==> src/rtl/sram_port0_ctrl_if.sv <==
// Request/response stream plus macro pin bundle for sram_port0_ctrl.
// Ports: req_* (valid/ready request in), rsp_* (valid/ready read data out), init_done,
//        csb0/web0/wmask0/spare_wen0/addr0/din0 (to macro), dout0 (from macro).
interface sram_port0_ctrl_if #(
    parameter int DATA_WIDTH = 65,
    parameter int ADDR_WIDTH = 11,
    parameter int NUM_WMASKS = 8
);
    logic                  req_valid;
    logic                  req_ready;
    logic                  req_we;
    logic [ADDR_WIDTH-1:0] req_addr;
    logic [DATA_WIDTH-1:0] req_wdata;
    logic [NUM_WMASKS:0]   req_wmask;
    logic                  rsp_valid;
    logic                  rsp_ready;
    logic [DATA_WIDTH-1:0] rsp_rdata;
    logic                  init_done;
    logic                  csb0;
    logic                  web0;
    logic [NUM_WMASKS-1:0] wmask0;
    logic                  spare_wen0;
    logic [ADDR_WIDTH-1:0] addr0;
    logic [DATA_WIDTH-1:0] din0;
    logic [DATA_WIDTH-1:0] dout0;

    // Requester and macro side (testbench / surrounding logic).
    modport master (
        output req_valid, req_we, req_addr, req_wdata, req_wmask, rsp_ready, dout0,
        input  req_ready, rsp_valid, rsp_rdata, init_done,
        input  csb0, web0, wmask0, spare_wen0, addr0, din0
    );

    // Controller side.
    modport slave (
        input  req_valid, req_we, req_addr, req_wdata, req_wmask, rsp_ready, dout0,
        output req_ready, rsp_valid, rsp_rdata, init_done,
        output csb0, web0, wmask0, spare_wen0, addr0, din0
    );
endinterface

==> src/rtl/sram_port0_ctrl.sv <==
// Purpose: sequences a valid/ready request stream onto a single-port SRAM macro, zero-fills it after reset.
// Latency: read accepted in cycle N -> rsp_valid in N+2; writes produce no response.
// Backpressure: req_ready is a credit check over FIFO occupancy + in-flight read, combinational on rsp_ready.
// Ports: clk0/rst0 plain; bus (slave modport) carries req_*, rsp_*, init_done and the macro pins.
module sram_port0_ctrl #(
    parameter int                    DATA_WIDTH = 65,
    parameter int                    ADDR_WIDTH = 11,
    parameter int                    NUM_WMASKS = 8,
    parameter bit                    INIT_EN    = 1'b1,
    parameter int                    INIT_WORDS = 1024,
    parameter logic [DATA_WIDTH-1:0] INIT_VALUE = '0,
    parameter int                    RSP_DEPTH  = 2
) (
    input  logic               clk0,
    input  logic               rst0,
    sram_port0_ctrl_if.slave   bus
);
    localparam int CW = $clog2(RSP_DEPTH);
    localparam logic [ADDR_WIDTH-1:0] LAST_ADDR = ADDR_WIDTH'(INIT_WORDS - 1);

    typedef enum logic {ST_INIT, ST_RUN} state_t;
    localparam state_t ST_RESET = INIT_EN ? ST_INIT : ST_RUN;

    state_t                r_state, w_state_nxt;
    logic [ADDR_WIDTH-1:0] r_init_cnt, w_init_cnt_nxt;
    logic                  r_rd_pending;

    logic [DATA_WIDTH-1:0] r_mem [RSP_DEPTH];
    logic [CW-1:0]         r_wr_ptr, r_rd_ptr;
    logic [CW:0]           r_count;

    logic                  w_push, w_pop, w_credit_ok, w_req_ready, w_accept;
    logic [CW+1:0]         w_occ;

    logic                  w_csb0, w_web0, w_spare_wen0;
    logic [NUM_WMASKS-1:0] w_wmask0;
    logic [ADDR_WIDTH-1:0] w_addr0;
    logic [DATA_WIDTH-1:0] w_din0;

    // dout0 is only valid on the edge that closes the cycle after a read issue.
    assign w_push = r_rd_pending;
    assign w_pop  = (r_count != '0) && bus.rsp_ready;

    // Slots committed next cycle: stored + in flight, minus whatever leaves now.
    assign w_occ       = {1'b0, r_count} + {{(CW+1){1'b0}}, r_rd_pending} - {{(CW+1){1'b0}}, w_pop};
    assign w_credit_ok = w_occ < (CW+2)'(RSP_DEPTH);

    // Gated by rst0 so the macro is deselected the instant reset asserts.
    assign w_req_ready = (r_state == ST_RUN) && w_credit_ok && !rst0;
    assign w_accept    = bus.req_valid && w_req_ready;

    always_ff @(posedge clk0 or posedge rst0) begin
        if (rst0) begin
            r_state      <= ST_RESET;
            r_init_cnt   <= '0;
            r_rd_pending <= 1'b0;
        end else begin
            r_state      <= w_state_nxt;
            r_init_cnt   <= w_init_cnt_nxt;
            r_rd_pending <= w_accept && !bus.req_we;
        end
    end

    always_comb begin
        w_state_nxt    = r_state;
        w_init_cnt_nxt = r_init_cnt;
        w_csb0         = 1'b1;
        w_web0         = 1'b1;
        w_wmask0       = '0;
        w_spare_wen0   = 1'b0;
        w_addr0        = '0;
        w_din0         = '0;
        case (r_state)
            ST_INIT: begin
                w_init_cnt_nxt = r_init_cnt + ADDR_WIDTH'(1);
                if (r_init_cnt == LAST_ADDR) begin
                    w_state_nxt = ST_RUN;
                end
                if (!rst0) begin
                    w_csb0       = 1'b0;
                    w_web0       = 1'b0;
                    w_wmask0     = '1;
                    w_spare_wen0 = 1'b1;
                    w_addr0      = r_init_cnt;
                    w_din0       = INIT_VALUE;
                end
            end
            ST_RUN: begin
                if (w_accept) begin
                    w_csb0       = 1'b0;
                    w_web0       = !bus.req_we;
                    w_addr0      = bus.req_addr;
                    w_din0       = bus.req_wdata;
                    w_wmask0     = bus.req_wmask[NUM_WMASKS-1:0];
                    w_spare_wen0 = bus.req_wmask[NUM_WMASKS] && bus.req_we;
                end
            end
            default: w_state_nxt = ST_RESET;
        endcase
    end

    // Response FIFO; the head slot is untouched while stalled, so rsp_rdata holds.
    always_ff @(posedge clk0 or posedge rst0) begin
        if (rst0) begin
            for (int i = 0; i < RSP_DEPTH; i++) begin
                r_mem[i] <= '0;
            end
            r_wr_ptr <= '0;
            r_rd_ptr <= '0;
            r_count  <= '0;
        end else begin
            if (w_push) begin
                r_mem[r_wr_ptr] <= bus.dout0;
                r_wr_ptr        <= r_wr_ptr + CW'(1);
            end
            if (w_pop) begin
                r_rd_ptr <= r_rd_ptr + CW'(1);
            end
            r_count <= r_count + {{CW{1'b0}}, w_push} - {{CW{1'b0}}, w_pop};
        end
    end

    a_no_overflow: assert property (@(posedge clk0) disable iff (rst0)
        !(w_push && (r_count == (CW+1)'(RSP_DEPTH)) && !w_pop));

    assign bus.req_ready  = w_req_ready;
    assign bus.rsp_valid  = (r_count != '0);
    assign bus.rsp_rdata  = r_mem[r_rd_ptr];
    assign bus.init_done  = (r_state == ST_RUN);
    assign bus.csb0       = w_csb0;
    assign bus.web0       = w_web0;
    assign bus.wmask0     = w_wmask0;
    assign bus.spare_wen0 = w_spare_wen0;
    assign bus.addr0      = w_addr0;
    assign bus.din0       = w_din0;
endmodule

==> src/flat_wrapper.sv <==
// flat-port wrapper written by rule: the top's interface ports become plain ports
module sram_port0_ctrl_flat 
#(
    parameter int                    DATA_WIDTH = 65,
    parameter int                    ADDR_WIDTH = 11,
    parameter int                    NUM_WMASKS = 8,
    parameter bit                    INIT_EN    = 1'b1,
    parameter int                    INIT_WORDS = 1024,
    parameter logic [DATA_WIDTH-1:0] INIT_VALUE = '0,
    parameter int                    RSP_DEPTH  = 2
)
  (clk0, rst0, bus_req_valid, bus_req_we, bus_req_addr, bus_req_wdata, bus_req_wmask, bus_rsp_ready, bus_dout0, bus_req_ready, bus_rsp_valid, bus_rsp_rdata, bus_init_done, bus_csb0, bus_web0, bus_wmask0, bus_spare_wen0, bus_addr0, bus_din0);
  sram_port0_ctrl_if #(.DATA_WIDTH(DATA_WIDTH), .ADDR_WIDTH(ADDR_WIDTH), .NUM_WMASKS(NUM_WMASKS)) bus_i ();
  input  logic clk0;
  input  logic rst0;
  input wire logic [$bits(bus_i.req_valid)-1:0] bus_req_valid;
  input wire logic [$bits(bus_i.req_we)-1:0] bus_req_we;
  input wire logic [$bits(bus_i.req_addr)-1:0] bus_req_addr;
  input wire logic [$bits(bus_i.req_wdata)-1:0] bus_req_wdata;
  input wire logic [$bits(bus_i.req_wmask)-1:0] bus_req_wmask;
  input wire logic [$bits(bus_i.rsp_ready)-1:0] bus_rsp_ready;
  input wire logic [$bits(bus_i.dout0)-1:0] bus_dout0;
  output wire logic [$bits(bus_i.req_ready)-1:0] bus_req_ready;
  output wire logic [$bits(bus_i.rsp_valid)-1:0] bus_rsp_valid;
  output wire logic [$bits(bus_i.rsp_rdata)-1:0] bus_rsp_rdata;
  output wire logic [$bits(bus_i.init_done)-1:0] bus_init_done;
  output wire logic [$bits(bus_i.csb0)-1:0] bus_csb0;
  output wire logic [$bits(bus_i.web0)-1:0] bus_web0;
  output wire logic [$bits(bus_i.wmask0)-1:0] bus_wmask0;
  output wire logic [$bits(bus_i.spare_wen0)-1:0] bus_spare_wen0;
  output wire logic [$bits(bus_i.addr0)-1:0] bus_addr0;
  output wire logic [$bits(bus_i.din0)-1:0] bus_din0;
  assign bus_i.req_valid = bus_req_valid;
  assign bus_i.req_we = bus_req_we;
  assign bus_i.req_addr = bus_req_addr;
  assign bus_i.req_wdata = bus_req_wdata;
  assign bus_i.req_wmask = bus_req_wmask;
  assign bus_i.rsp_ready = bus_rsp_ready;
  assign bus_i.dout0 = bus_dout0;
  assign bus_req_ready = bus_i.req_ready;
  assign bus_rsp_valid = bus_i.rsp_valid;
  assign bus_rsp_rdata = bus_i.rsp_rdata;
  assign bus_init_done = bus_i.init_done;
  assign bus_csb0 = bus_i.csb0;
  assign bus_web0 = bus_i.web0;
  assign bus_wmask0 = bus_i.wmask0;
  assign bus_spare_wen0 = bus_i.spare_wen0;
  assign bus_addr0 = bus_i.addr0;
  assign bus_din0 = bus_i.din0;
  sram_port0_ctrl #(.DATA_WIDTH(DATA_WIDTH), .ADDR_WIDTH(ADDR_WIDTH), .NUM_WMASKS(NUM_WMASKS), .INIT_EN(INIT_EN), .INIT_WORDS(INIT_WORDS), .INIT_VALUE(INIT_VALUE), .RSP_DEPTH(RSP_DEPTH)) u_core (.clk0(clk0), .rst0(rst0), .bus(bus_i));
endmodule
==> config.mk <==
export PLATFORM = asap7
export DESIGN_NAME = sram_port0_ctrl_flat
export DESIGN_NICKNAME = d
export VERILOG_FILES = /design/src/rtl/sram_port0_ctrl_if.sv /design/src/rtl/sram_port0_ctrl.sv /design/src/flat_wrapper.sv
export SDC_FILE = /design/constraint.sdc
export NUM_CORES = 1
export LEC_CHECK = 0
export ABC_AREA = 1
export BUFFER_PORTS_ARGS = -buffer_cell BUFx2_ASAP7_75t_R
export CORE_MARGIN = 2
export CORE_UTILIZATION = 47
export CORNER = TC
export DETAILED_ROUTE_END_ITERATION = 10
export GPL_TIMING_DRIVEN = 0
export PLACE_DENSITY = 0.82
export SYNTH_ARGS = -nofsm -noshare
export SYNTH_HDL_FRONTEND = slang
export SYNTH_SLANG_ARGS = --single-unit
==> constraint.sdc <==
# times in ps, capacitances in fF
create_clock -name clk0 -period 710 [get_ports clk0]
set_input_delay 35.5 -clock clk0 [delete_from_list [all_inputs] [get_ports clk0]]
set_output_delay 35.5 -clock clk0 [all_outputs]
set_load 5 [all_outputs]
# ---- Word-level counts from Yosys, hierarchy flattened
# Cells that the tools add are included.
dict set report word_totals {
  regBits 147
  latchBits 0
  ram_bits 0
  mem_bits_ro 0
  inputBits 155
  out_inout_bits 155
  word_cells 57
  memories 0
}
dict set report op_classes {
  n_addsub 7
  mul 0
  n_div 0
  magnitude_cmp 4
  n_eq_ne 1
  shift 0
  n_mux 24
  bitwise_logic 3
  reduce_logical 10
}
# operator count
set ops {}
lappend ops {{65-bit 2-to-1 mux} 5}
lappend ops {{130-bit bitwise mux} 1}
lappend ops {{65-bit case mux with 2 select lines} 1}
lappend ops {{65-bit demux with 1-bit select} 1}
lappend ops {{11-bit 2-to-1 mux} 2}
lappend ops {{11-bit case mux with 2 select lines} 1}
lappend ops {{8-bit 2-to-1 mux} 2}
lappend ops {{8-bit case mux with 2 select lines} 1}
lappend ops {{11-bit by 1-bit adder with 11-bit output, second input constant} 1}
lappend ops {{11-bit by 10-bit == test with 1-bit output, second input constant} 1}
lappend ops {{1-bit logical AND} 7}
lappend ops {{1-bit 2-to-1 mux} 7}
lappend ops {{1-bit case mux with 2 select lines} 3}
lappend ops {{2-bit >= comparator, second input constant} 2}
lappend ops {{1-bit NOT with 2-bit output} 2}
lappend ops {{2-bit by 1-bit adder with 3-bit output} 1}
lappend ops {{3-bit by 2-bit less-than comparator with 1-bit output, second input constant} 1}
lappend ops {{3-bit by 1-bit subtractor with 3-bit output} 1}
lappend ops {{1-bit adder, second input constant} 2}
lappend ops {{2-bit by 1-bit adder with 2-bit output} 1}
lappend ops {{1-bit logical NOT} 2}
lappend ops {{2-bit by 1-bit less-than comparator with 1-bit output, second input constant} 1}
lappend ops {{2-bit nonzero test} 1}
lappend ops {{2-bit by 1-bit subtractor with 2-bit output} 1}
lappend ops {{1-bit NOT} 1}

# ---- Depth between registers and ports, before layout
# Gate-level depths: netlist of run 1.
dict set report logic_depth {
  depth_word 9
  mapped_depth 11
  mapped_depth_nobuf 8
}

# ---- Worst setup path after synthesis of run 1
# No wires, ideal clock.
dict set report synth_timing {
  path_kind {input to output}
  from {input port rst0}
  to {output port bus_din0[14]}
  arrival_ps 681.2
  required_ps 674.5
  slack_ps -6.7
  cell_stages 7
  n_path_buf 2
  path_cell_list {INVx1 > AND3x1 > OAI21x1 > NOR2x2 > BUFx12f > BUFx12f > AND2x4}
}
dict set report synth_via {
  elab_chain_cells 5
}
# element line_no
set synth_rtl {}
lappend synth_rtl {{start, declared} flat_wrapper.sv:15} ;# input logic rst0;
lappend synth_rtl {{1-bit logical NOT} sram_port0_ctrl.sv:49} ;# assign w_req_ready = (r_state == ST_RUN) && w_credit_ok && !rst0;
lappend synth_rtl {{1-bit logical AND} sram_port0_ctrl.sv:49}
lappend synth_rtl {{1-bit logical AND} sram_port0_ctrl.sv:50} ;# assign w_accept = bus.req_valid && w_req_ready;
lappend synth_rtl {{65-bit 2-to-1 mux} sram_port0_ctrl.sv:89} ;# if (w_accept) begin
lappend synth_rtl {{65-bit case mux with 2 select lines} sram_port0_ctrl.sv:73} ;# case (r_state)
lappend synth_rtl {{end, declared} flat_wrapper.sv:32} ;# output wire logic [$bits(bus_i.din0)-1:0] bus_din0;
# Every way passes these cells.

# ---- Final worst setup path of run 1
dict set report layout_timing {
  from {register u_core.r_rd_pending}
  to {output port bus_din0[23]}
}
dict set report layout_via {
  elab_chain_cells 8
}
# element line_no
set layout_rtl {}
lappend layout_rtl {{start, declared} sram_port0_ctrl.sv:26} ;# logic r_rd_pending;
lappend layout_rtl {{start signal, assigned} sram_port0_ctrl.sv:60} ;# r_rd_pending <= w_accept && !bus.req_we;
lappend layout_rtl {{2-bit by 1-bit adder with 3-bit output} sram_port0_ctrl.sv:45} ;# assign w_occ = {1'b0, r_count} + {{(CW+1){1'b0}}, r_rd_pending} - {{(CW+1){1'b0}}, w_pop};
lappend layout_rtl {{3-bit by 1-bit subtractor with 3-bit output} sram_port0_ctrl.sv:45}
lappend layout_rtl {{3-bit by 2-bit less-than comparator with 1-bit output} sram_port0_ctrl.sv:46} ;# assign w_credit_ok = w_occ < (CW+2)'(RSP_DEPTH);
lappend layout_rtl {{1-bit logical AND (2 in series)} sram_port0_ctrl.sv:49}
lappend layout_rtl {{1-bit logical AND} sram_port0_ctrl.sv:50}
lappend layout_rtl {{65-bit 2-to-1 mux} sram_port0_ctrl.sv:89}
lappend layout_rtl {{65-bit case mux with 2 select lines} sram_port0_ctrl.sv:73}
# Every way passes these cells.

==> key figures, run 1 <==
Run
  – Number of max-cap violations: 0

Drt
  – Via density: 6.453
  – DR WL/cell: 2.139 um
  – Router iterations before antenna repair: 4
  – Via Count: 10.48k
  – Antenna viol nets, final: 0
  – Final wirelength: 3474 um
  – Drt first-iter violations: 160
  – Post-route DRC: 0

CTS
  – CTS root buf: BUFx4
  – Post-CTS setup buffer count: 0
  – TritonCTS clock tree: done
  – Sink Count: 147
  – Total number of H-tree levels: 4
  – Skew-Pair Late Insertion Delay: 84 ps
  – Reg clk slew, reported paths: 17 ps
  – CTS buffer count: 17
  – CTS Buffer Depth: 2

Layout
  – Final-layout fill cell count: 1207
  – Multi-input gate area: 52.93 sq um
  – Reg area: 55.72 sq um
  – N_diodes: 0
  – Most frequent cells in the layout: 518 x BUFx2, 196 x AO21x1, 147 x DFFASRHQNx1, 147 x TIEHIx1, 145 x NOR2x1
  – Area growth, synth to finish: 42.01%
  – Most common cell after layout, fill and taps aside: BUFx2
  – Ratio of cells with drive above 1 in the final layout: 43.04%
  – Post-Layout Inst Area: 169.2 sq um
  – Nets: 1650

Status
  – Outcome: complete, no violations

Global routing
  – GRT Util Overall: 10.20%
  – First-pass GRT wire length: 5123 um
  – Grt ovf: 0
  – Largest net degree at the start of global routing: 59
  – Vias in the first global route: 9492

Timing
  – RSZ-0062 raised after global routing: false
  – WHS: 2.974 ps
  – Final setup TNS: 0 ps
  – Slew HR: 69.93%
  – Pins Over Slew Limit: 0
  – Worst-Margin Slew: 96.21 ps
  – Setup Viol. Count Final: 0
  – Final period utilization: 62.53%
  – Fmax: 2252 MHz
  – Fin Clk Skew: 5.907 ps
  – Fin. Hold Viols: 0
  – Final min period: 444.0 ps

Synthesis
  – Adder-cell share of the synthesized area: 0%
  – Cells after Synth: 862
  – Seq cells post-synth: 147
  – Largest family of logic cells by synthesized area: simple AND/OR/NAND/NOR gates
  – Fraction of synthesized cell area in xor and xnor cells: 1.480%
  – Complex-gate fraction of the synthesized area: 17.71%
  – Sequential area share after synthesis: 46.76%
  – Post-synthesis simple-gate area fraction: 25.21%
  – Unique cell type count in the Yosys netlist: 25
  – Synth Area per Inst: 0.1383 sq um
  – Synth Cell Area: 119.2 sq um
  – Synthesis Warnings: 1

Floorplan
  – Placement Rows: 58
  – Core area: 247.8 sq um
  – Io pins: 310
  – Die Height: 19.92 um
  – Initial Utilization: 48.10%
  – Die area: 396.9 sq um
  – Die W: 19.92 um

Placed design
  – PortBufs: 309
  – Placement Cell Area: 152.4 sq um
  – DPL Wire Length: 2614 um
  – GP Congestion: 0.6449

Power and ir drop
  – Sequential power share: 32.1%
  – Clock share of power: 53.9%
  – Peak VDD IR: 1.606 mV
  – Combinational fraction of design power: 14.1%
  – P_int: 0.0002802 W
  – Switching Share: 32.71%
  – Total leakage power: 158.4 nW
  – NetSw: 0.0001363 W
  – Pwr dens: 2462 mW/mm^2

Setup path
  – Setup crit end kind: output pin
  – Startpoint class of the critical path: flop
  – Crit path kind: flop to output pin
  – Required @ worst endpoint: 675 ps
  – Critical path arrival: 408 ps
  – CP Max Fanout: 10

Min path
  – Hold WC Path Type: primary input to flop
## cells by family (layout without fill, tap and decap cells)
kind of cell	count (synthesis)	in the layout
simple gates	306	306
buf+inv	167	667
flops	147	147
compound gates	230	230
xor+xnor	11	11
other cells	1	147
## power by group through the flow
| stage | Clock [W] | Sequential [W] | Combinational, W |
|---|---|---|---|
| floorplan | 0 | 0.000137 | 0.0000198 |
| global placement | 0 | 0.000137 | 0.0000409 |
| detailed placement | 0 | 0.000137 | 0.0000429 |
| CTS | 0.000226 | 0.000134 | 0.0000562 |
| global route | 0.000233 | 0.000133 | 0.0000613 |
| finish | 0.000224 | 0.000134 | 0.0000587 |
## layer usage
| metal | up-vias | global-route usage, % | routed length [um] |
|---|---|---|---|
| M7 | - | 0 | 0 |
| M6 | 0 | 0 | 0 |
| M5 | 0 | 4.647 | 270 |
| M4 | 244 | 4.681 | 520 |
| M3 | 986 | 19.54 | 1601 |
| M2 | 5392 | 21.48 | 1081 |
| M1 | 3857 | - | - |
## per-stage QoR
step	power, W	util [%]	instances	setup slack, ps
2_1_floorplan	0.0001569	-	1008	239.2
3_3_place_gp	0.0001781	61.14	1433	126.6
3_5_place_dp	0.0001800	61.50	1435	358.2
4_1_cts	0.0004157	67.78	1606	267.3
5_1_grt	0.0004275	68.31	1624	248.0
6_report	0.0004166	68.31	1624	266.0
## area by class of cell
type | instances | area share, %
plain buffers | 62 | 3.455
clock buffers | 20 | 2.257
multi-input cells | 547 | 31.27
repair buffers | 468 | 20.59
tie cells | 147 | 3.799
well taps | 116 | 1.999
clock inverters | 12 | 0.9390
flip-flops and latches | 147 | 32.93
inverters | 105 | 2.765
## flip-flops by register name (all words and copies together) (netlist names)
name / flops
u_core.r_rd_ptr: 1
u_core.r_wr_ptr: 1
u_core.bus.init_done: 1
u_core.r_rd_pending: 1
u_core.r_mem: 130
u_core.r_init_cnt: 11
u_core.r_count: 2
## synth_stat cells, drive strengths merged
library cell  number  area (sq um)
AND2              66         8.690
AND3              67         5.861
AND4               2        0.2041
AO21             196         17.15
AOI21              4        0.4666
AOI211             1        0.1750
BUF               62         5.847
DFFASRHQN        147         55.72
INV              105         4.636
NAND2             18         1.633
NAND3              3        0.4811
NOR2             146         12.83
OA21               4        0.4082
OAI21             25         2.916
OR3                4        0.3499
TIEHI              1       0.04374
XNOR2              2        0.3208
XOR2               9         1.443
## path summary, 6_finish.rpt
| check | cells after the start | endpoint | slack, ps | startpoint |
|---|---|---|---|---|
| setup / recovery | 10 | bus_din0[23] | 266 | u_core.r_rd_pending |
| hold / removal | 4 | u_core.r_mem[75] | 3 | bus_dout0[10] |
| setup reg to reg | 8 | u_core.r_init_cnt[10] | 430 | u_core.r_init_cnt[1] |
| hold reg to reg | 2 | u_core.r_mem[119] | 69 | u_core.r_mem[119] |
| max in group asynchronous | 5 | u_core.r_mem[92] | 595 | rst0 |
| min in group asynchronous | 4 | u_core.r_init_cnt[9] | 8 | rst0 |
## critical path, cell delays in order, from the launching register on
cell	delay (ps)
DFFASRHQNx1	55
BUFx3	30
INVx1	27
OAI21x1	25
AND3x1	38
OAI21x1	26
NOR2x2	20
BUFx12f	25
BUFx12f	22
AND2x4	20
BUFx2	27
## what timing repair did
item | 4_1_cts | 5_1_grt
setup endpoints to repair | 0 | 0
hold buffers | 139 | 18
endpoints found under the hold margin | 162 | 18
gates resized for setup | 0 | 0
Note: power is estimated with default switching activity, not from simulation.
==> inputs of run 2 (changes only) <==
--- a/config.mk
+++ b/config.mk
@@ -5,7 +5,7 @@
 export SDC_FILE = /design/constraint.sdc
 export NUM_CORES = 1
 export LEC_CHECK = 0
-export ABC_AREA = 1
+export ABC_AREA = 0
 export BUFFER_PORTS_ARGS = -buffer_cell BUFx2_ASAP7_75t_R
 export CORE_MARGIN = 2
 export CORE_UTILIZATION = 47
==> constraint.sdc (replaced) <==
# times in ps, capacitances in fF
create_clock -name clk0 -period 360 [get_ports clk0]
set_input_delay 18 -clock clk0 [delete_from_list [all_inputs] [get_ports clk0]]
set_output_delay 18 -clock clk0 [all_outputs]
set_load 5 [all_outputs]
==> run 2 against run 1 <==
Compared with the run above: hold slack better by 1.5 ps; utilization rose by 1.6 points; wire length grew 9.4%; non-clock buffer count is 64 higher; cell area is 3.0% higher; combinational power grew to 8.3 times the previous value; clock power is 100% higher; flip-flop and latch count is the same; sequential power up 98%; first-iteration DRC count grew 53%; die area grew 0.63%; largest power group is now combinational cells.
==> key figures, run 2 <==
Status
  – Outcome: complete, no violations

CTS
  – Total number of H-tree levels: 4 (unchanged)
  – CTS Buffer Depth: 2 (unchanged)
  – TritonCTS clock tree: done
  – CTS buffer count: 17 (unchanged)
  – Skew-Pair Late Insertion Delay: 85 ps (about the same)
  – Reg clk slew, reported paths: 17 ps (about the same)
  – CTS root buf: BUFx4
  – Sink Count: 147 (unchanged)

Layout
  – Most frequent cells in the layout: 554 x BUFx2, 198 x OA21x2, 147 x DFFASRHQNx1, 147 x TIEHIx1, 144 x INVx1
  – Nets: 1738 (+5.3%)
  – Top Registers: u_core.r_mem x130, u_core.r_init_cnt x11, u_core.r_count x2
  – N_diodes: 0 (unchanged)
  – Area growth, synth to finish: 45.21%
  – Max reg flops: 130 (unchanged)
  – Most common cell after layout, fill and taps aside: BUFx2
  – Ratio of cells with drive above 1 in the final layout: 53.45% (+10 points)
  – Top reg by flops: u_core.r_mem

Min path
  – Hold endpoint: u_core.r_rd_pending
  – Hold WC Path Type: primary input to flop
  – Min-delay src: bus_req_we
  – Hold path cells: 6 (+2)

Timing
  – Pins Over Slew Limit: 0 (unchanged)
  – Final period utilization: 97.98%
  – Fin Clk Skew: 5.434 ps (-0.4733 ps)
  – Final setup TNS: 0 ps (unchanged)
  – Slew HR: 71.63% (+1.7 points)
  – RSZ-0062 raised after global routing: true
  – Fin. Hold Viols: 0 (unchanged)
  – Final min period: 352.7 ps
  – WHS: 4.517 ps (+1.543 ps)
  – Fmax: 2835 MHz
  – Setup Viol. Count Final: 0 (unchanged)
  – Worst-Margin Slew: 90.79 ps (-5.426 ps)

Power and ir drop
  – Switching Share: 40.45% (+7.7 points)
  – Peak VDD IR: 4.196 mV (+160%)
  – Total leakage power: 160.1 nW (+1.0%)
  – Sequential power share: 22.1% (-10 points)
  – Clock share of power: 37.3% (-17 points)
  – P_int: 0.0007159 W (+160%)
  – Pwr dens: 6894 mW/mm^2 (+180%)
  – NetSw: 0.0004864 W (+260%)
  – Combinational fraction of design power: 40.7% (+27 points)

Floorplan
  – Die W: 19.99 um (+0.32%)
  – Placement Rows: 58 (unchanged)
  – Die Height: 19.99 um (+0.32%)
  – Die area: 399.4 sq um (+0.63%)
  – Io pins: 310 (unchanged)
  – Core area: 249.5 sq um (+0.68%)
  – Initial Utilization: 48.15% (about the same)

Setup path
  – Critical path arrival: 335 ps (-74 ps)
  – Required @ worst endpoint: 342 ps (-332 ps)
  – Worst reg2reg startpoint: u_core.r_rd_pending
  – Setup crit end kind: output pin
  – Reg2reg end: u_core.r_mem[6]
  – Crit path kind: flop to output pin
  – CP Max Fanout: 10 (unchanged)
  – R2R Setup Slk: 86 ps (-344 ps)
  – Startpoint class of the critical path: flop
  – FF-to-FF path depth: 9 (+1)

Synthesis
  – Sequential area share after synthesis: 46.39% (-0.36 points)
  – Synth Cell Area: 120.1 sq um (+0.78%)
  – Cells after Synth: 897 (+4.1%)
  – Main synth FF type: DFFASRHQNx1
  – Top cells by count, synth: 198 x OA21x2, 147 x DFFASRHQNx1, 144 x INVx1, 134 x NAND2x1, 68 x OR3x1
  – Cell taking the most area after synthesis: DFFASRHQNx1
  – Seq cells post-synth: 147 (unchanged)
  – Count leader, synth: OA21x2
  – Synthesis Warnings: 1 (unchanged)
  – Synth top area cells: DFFASRHQNx1 46%, OA21x2 17%, NAND2x1 9.8%
  – Unique cell type count in the Yosys netlist: 26 (+4.0%)
  – Synth Area per Inst: 0.1339 sq um (-3.1%)
  – Ys async rst share: 100.0% (unchanged)
  – Post-synth top area share: 46.39% (-0.36 points)

Drt
  – M2 wire length: 1116 um (+3.2%)
  – Antenna viol nets, final: 0 (unchanged)
  – DR WL/cell: 2.220 um (+3.8%)
  – Final wirelength: 3800 um (+9.4%)
  – Router iterations before antenna repair: 4 (unchanged)
  – Post-route DRC: 0 (unchanged)
  – Via density: 6.499 (+0.73%)
  – Via Count: 11.13k (+6.2%)
  – WL M3: 1805 um (+13%)
  – Drt first-iter violations: 244 (+53%)
  – M4 routed WL: 733 um (+41%)

Run
  – Number of max-cap violations: 0 (unchanged)

Global routing
  – Largest net degree at the start of global routing: 55 (-6.8%)
  – Vias in the first global route: 10.63k (+12%)
  – GRT Util Overall: 10.99% (+0.80 points)
  – Grt ovf: 0 (unchanged)
  – First-pass GRT wire length: 5684 um (+11%)

Placed design
  – DPL Wire Length: 2796 um (+7.0%)
  – PortBufs: 309 (unchanged)
  – GP Congestion: 0.6761 (+4.8%)
-- run 2: cell types whose count changed after synthesis, moves of 10 or more --
| cell | delta |
|---|---|
| AO21x1 | -194 |
| INVx1 | +42 |
| AO32x1 | +19 |
| BUFx3 | +21 |
| OA21x2 | +194 |
| XNOR2x2 | +10 |
| OR3x1 | +64 |
| NAND2x1 | +117 |
| NOR2x1 | -143 |
| OAI21x1 | -25 |
| AND2x2 | -11 |
| AND2x4 | -50 |
-- run 2: worst max-delay path by stage --
| stage | to | from |
|---|---|---|
| floorplan | bus_addr0[3] | rst0 |
| global placement | bus_addr0[8] | rst0 |
| detailed placement | bus_din0[29] | u_core.bus.init_done |
| CTS | bus_din0[55] | u_core.r_count[0] |
| global route | bus_addr0[8] | u_core.r_count[1] |
| finish | bus_din0[29] | u_core.bus.init_done |
-- run 2: cell families after synthesis --
family / Yosys count / synth area share, %
compound gates: 224 / 19.29
buf+inv: 220 / 11.03
xor+xnor: 13 / 1.736
flops: 147 / 46.39
other cells: 1 / 0.03642
simple gates: 292 / 21.51
-- run 2: cell type report --
cell class	instances	area, sq um
Tap cell	116	3.383
Multi-Input combinational cell	530	51.19
Timing Repair Buffer	520	39.09
Sequential cell	147	55.72
Inverter	146	6.444
Fill cell	1251	75.06
Tie cell	147	6.430
Clock buffer	23	4.199
Clock inverter	9	1.035
Buffer	74	6.911
-- run 2: stage by stage --
stage | setup WS, ps | total power [W] | cells | area [sq um] | utilization (%)
detailed placement | 87.17 | 0.0007369 | 1471 | 153.7 | 61.63
global route | -0.3411 | 0.001238 | 1712 | 174.4 | 69.91
global placement | -44.22 | 0.0007314 | 1468 | 152.4 | 61.10
floorplan | 31.15 | 0.0005873 | 1043 | 126.5 | -
CTS | 0.6858 | 0.001206 | 1707 | 173.9 | 69.70
finish | 7.273 | 0.001202 | 1712 | 174.4 | 69.91
-- run 2: timing repair --
action	in CTS	in global routing
gates resized for setup	0	7
gates cloned	0	2
endpoints found under the setup margin	40	81
setup buffers	1	3
hold buffers	203	0
endpoints found under the hold margin	187	0
-- run 2: worst max-delay path, stage by stage (launching register included) --
cell,delay (ps)
DFFASRHQNx1,67
NOR2x1,27
AND2x2,32
BUFx3,29
BUFx3,30
AND3x1,31
BUFx2,31
-- run 2: per-layer routing --
metal,up-vias,part of all wire [%],GRT usage (%)
M4,132,19,8.691
M6,4,0,0
M7,-,0,0
M5,4,3.8,3.232
M3,986,48,22.00
M2,5865,29,20.14
M1,4136,-,-
-- run 2: power groups by stage --
stage               registers [W]  logic (W)  clock network, W
floorplan                0.000272   0.000315                 0
global placement         0.000272   0.000459                 0
detailed placement       0.000272   0.000465                 0
finish                   0.000265   0.000489          0.000448
CTS                      0.000266   0.000491          0.000450
global route             0.000265   0.000509          0.000464
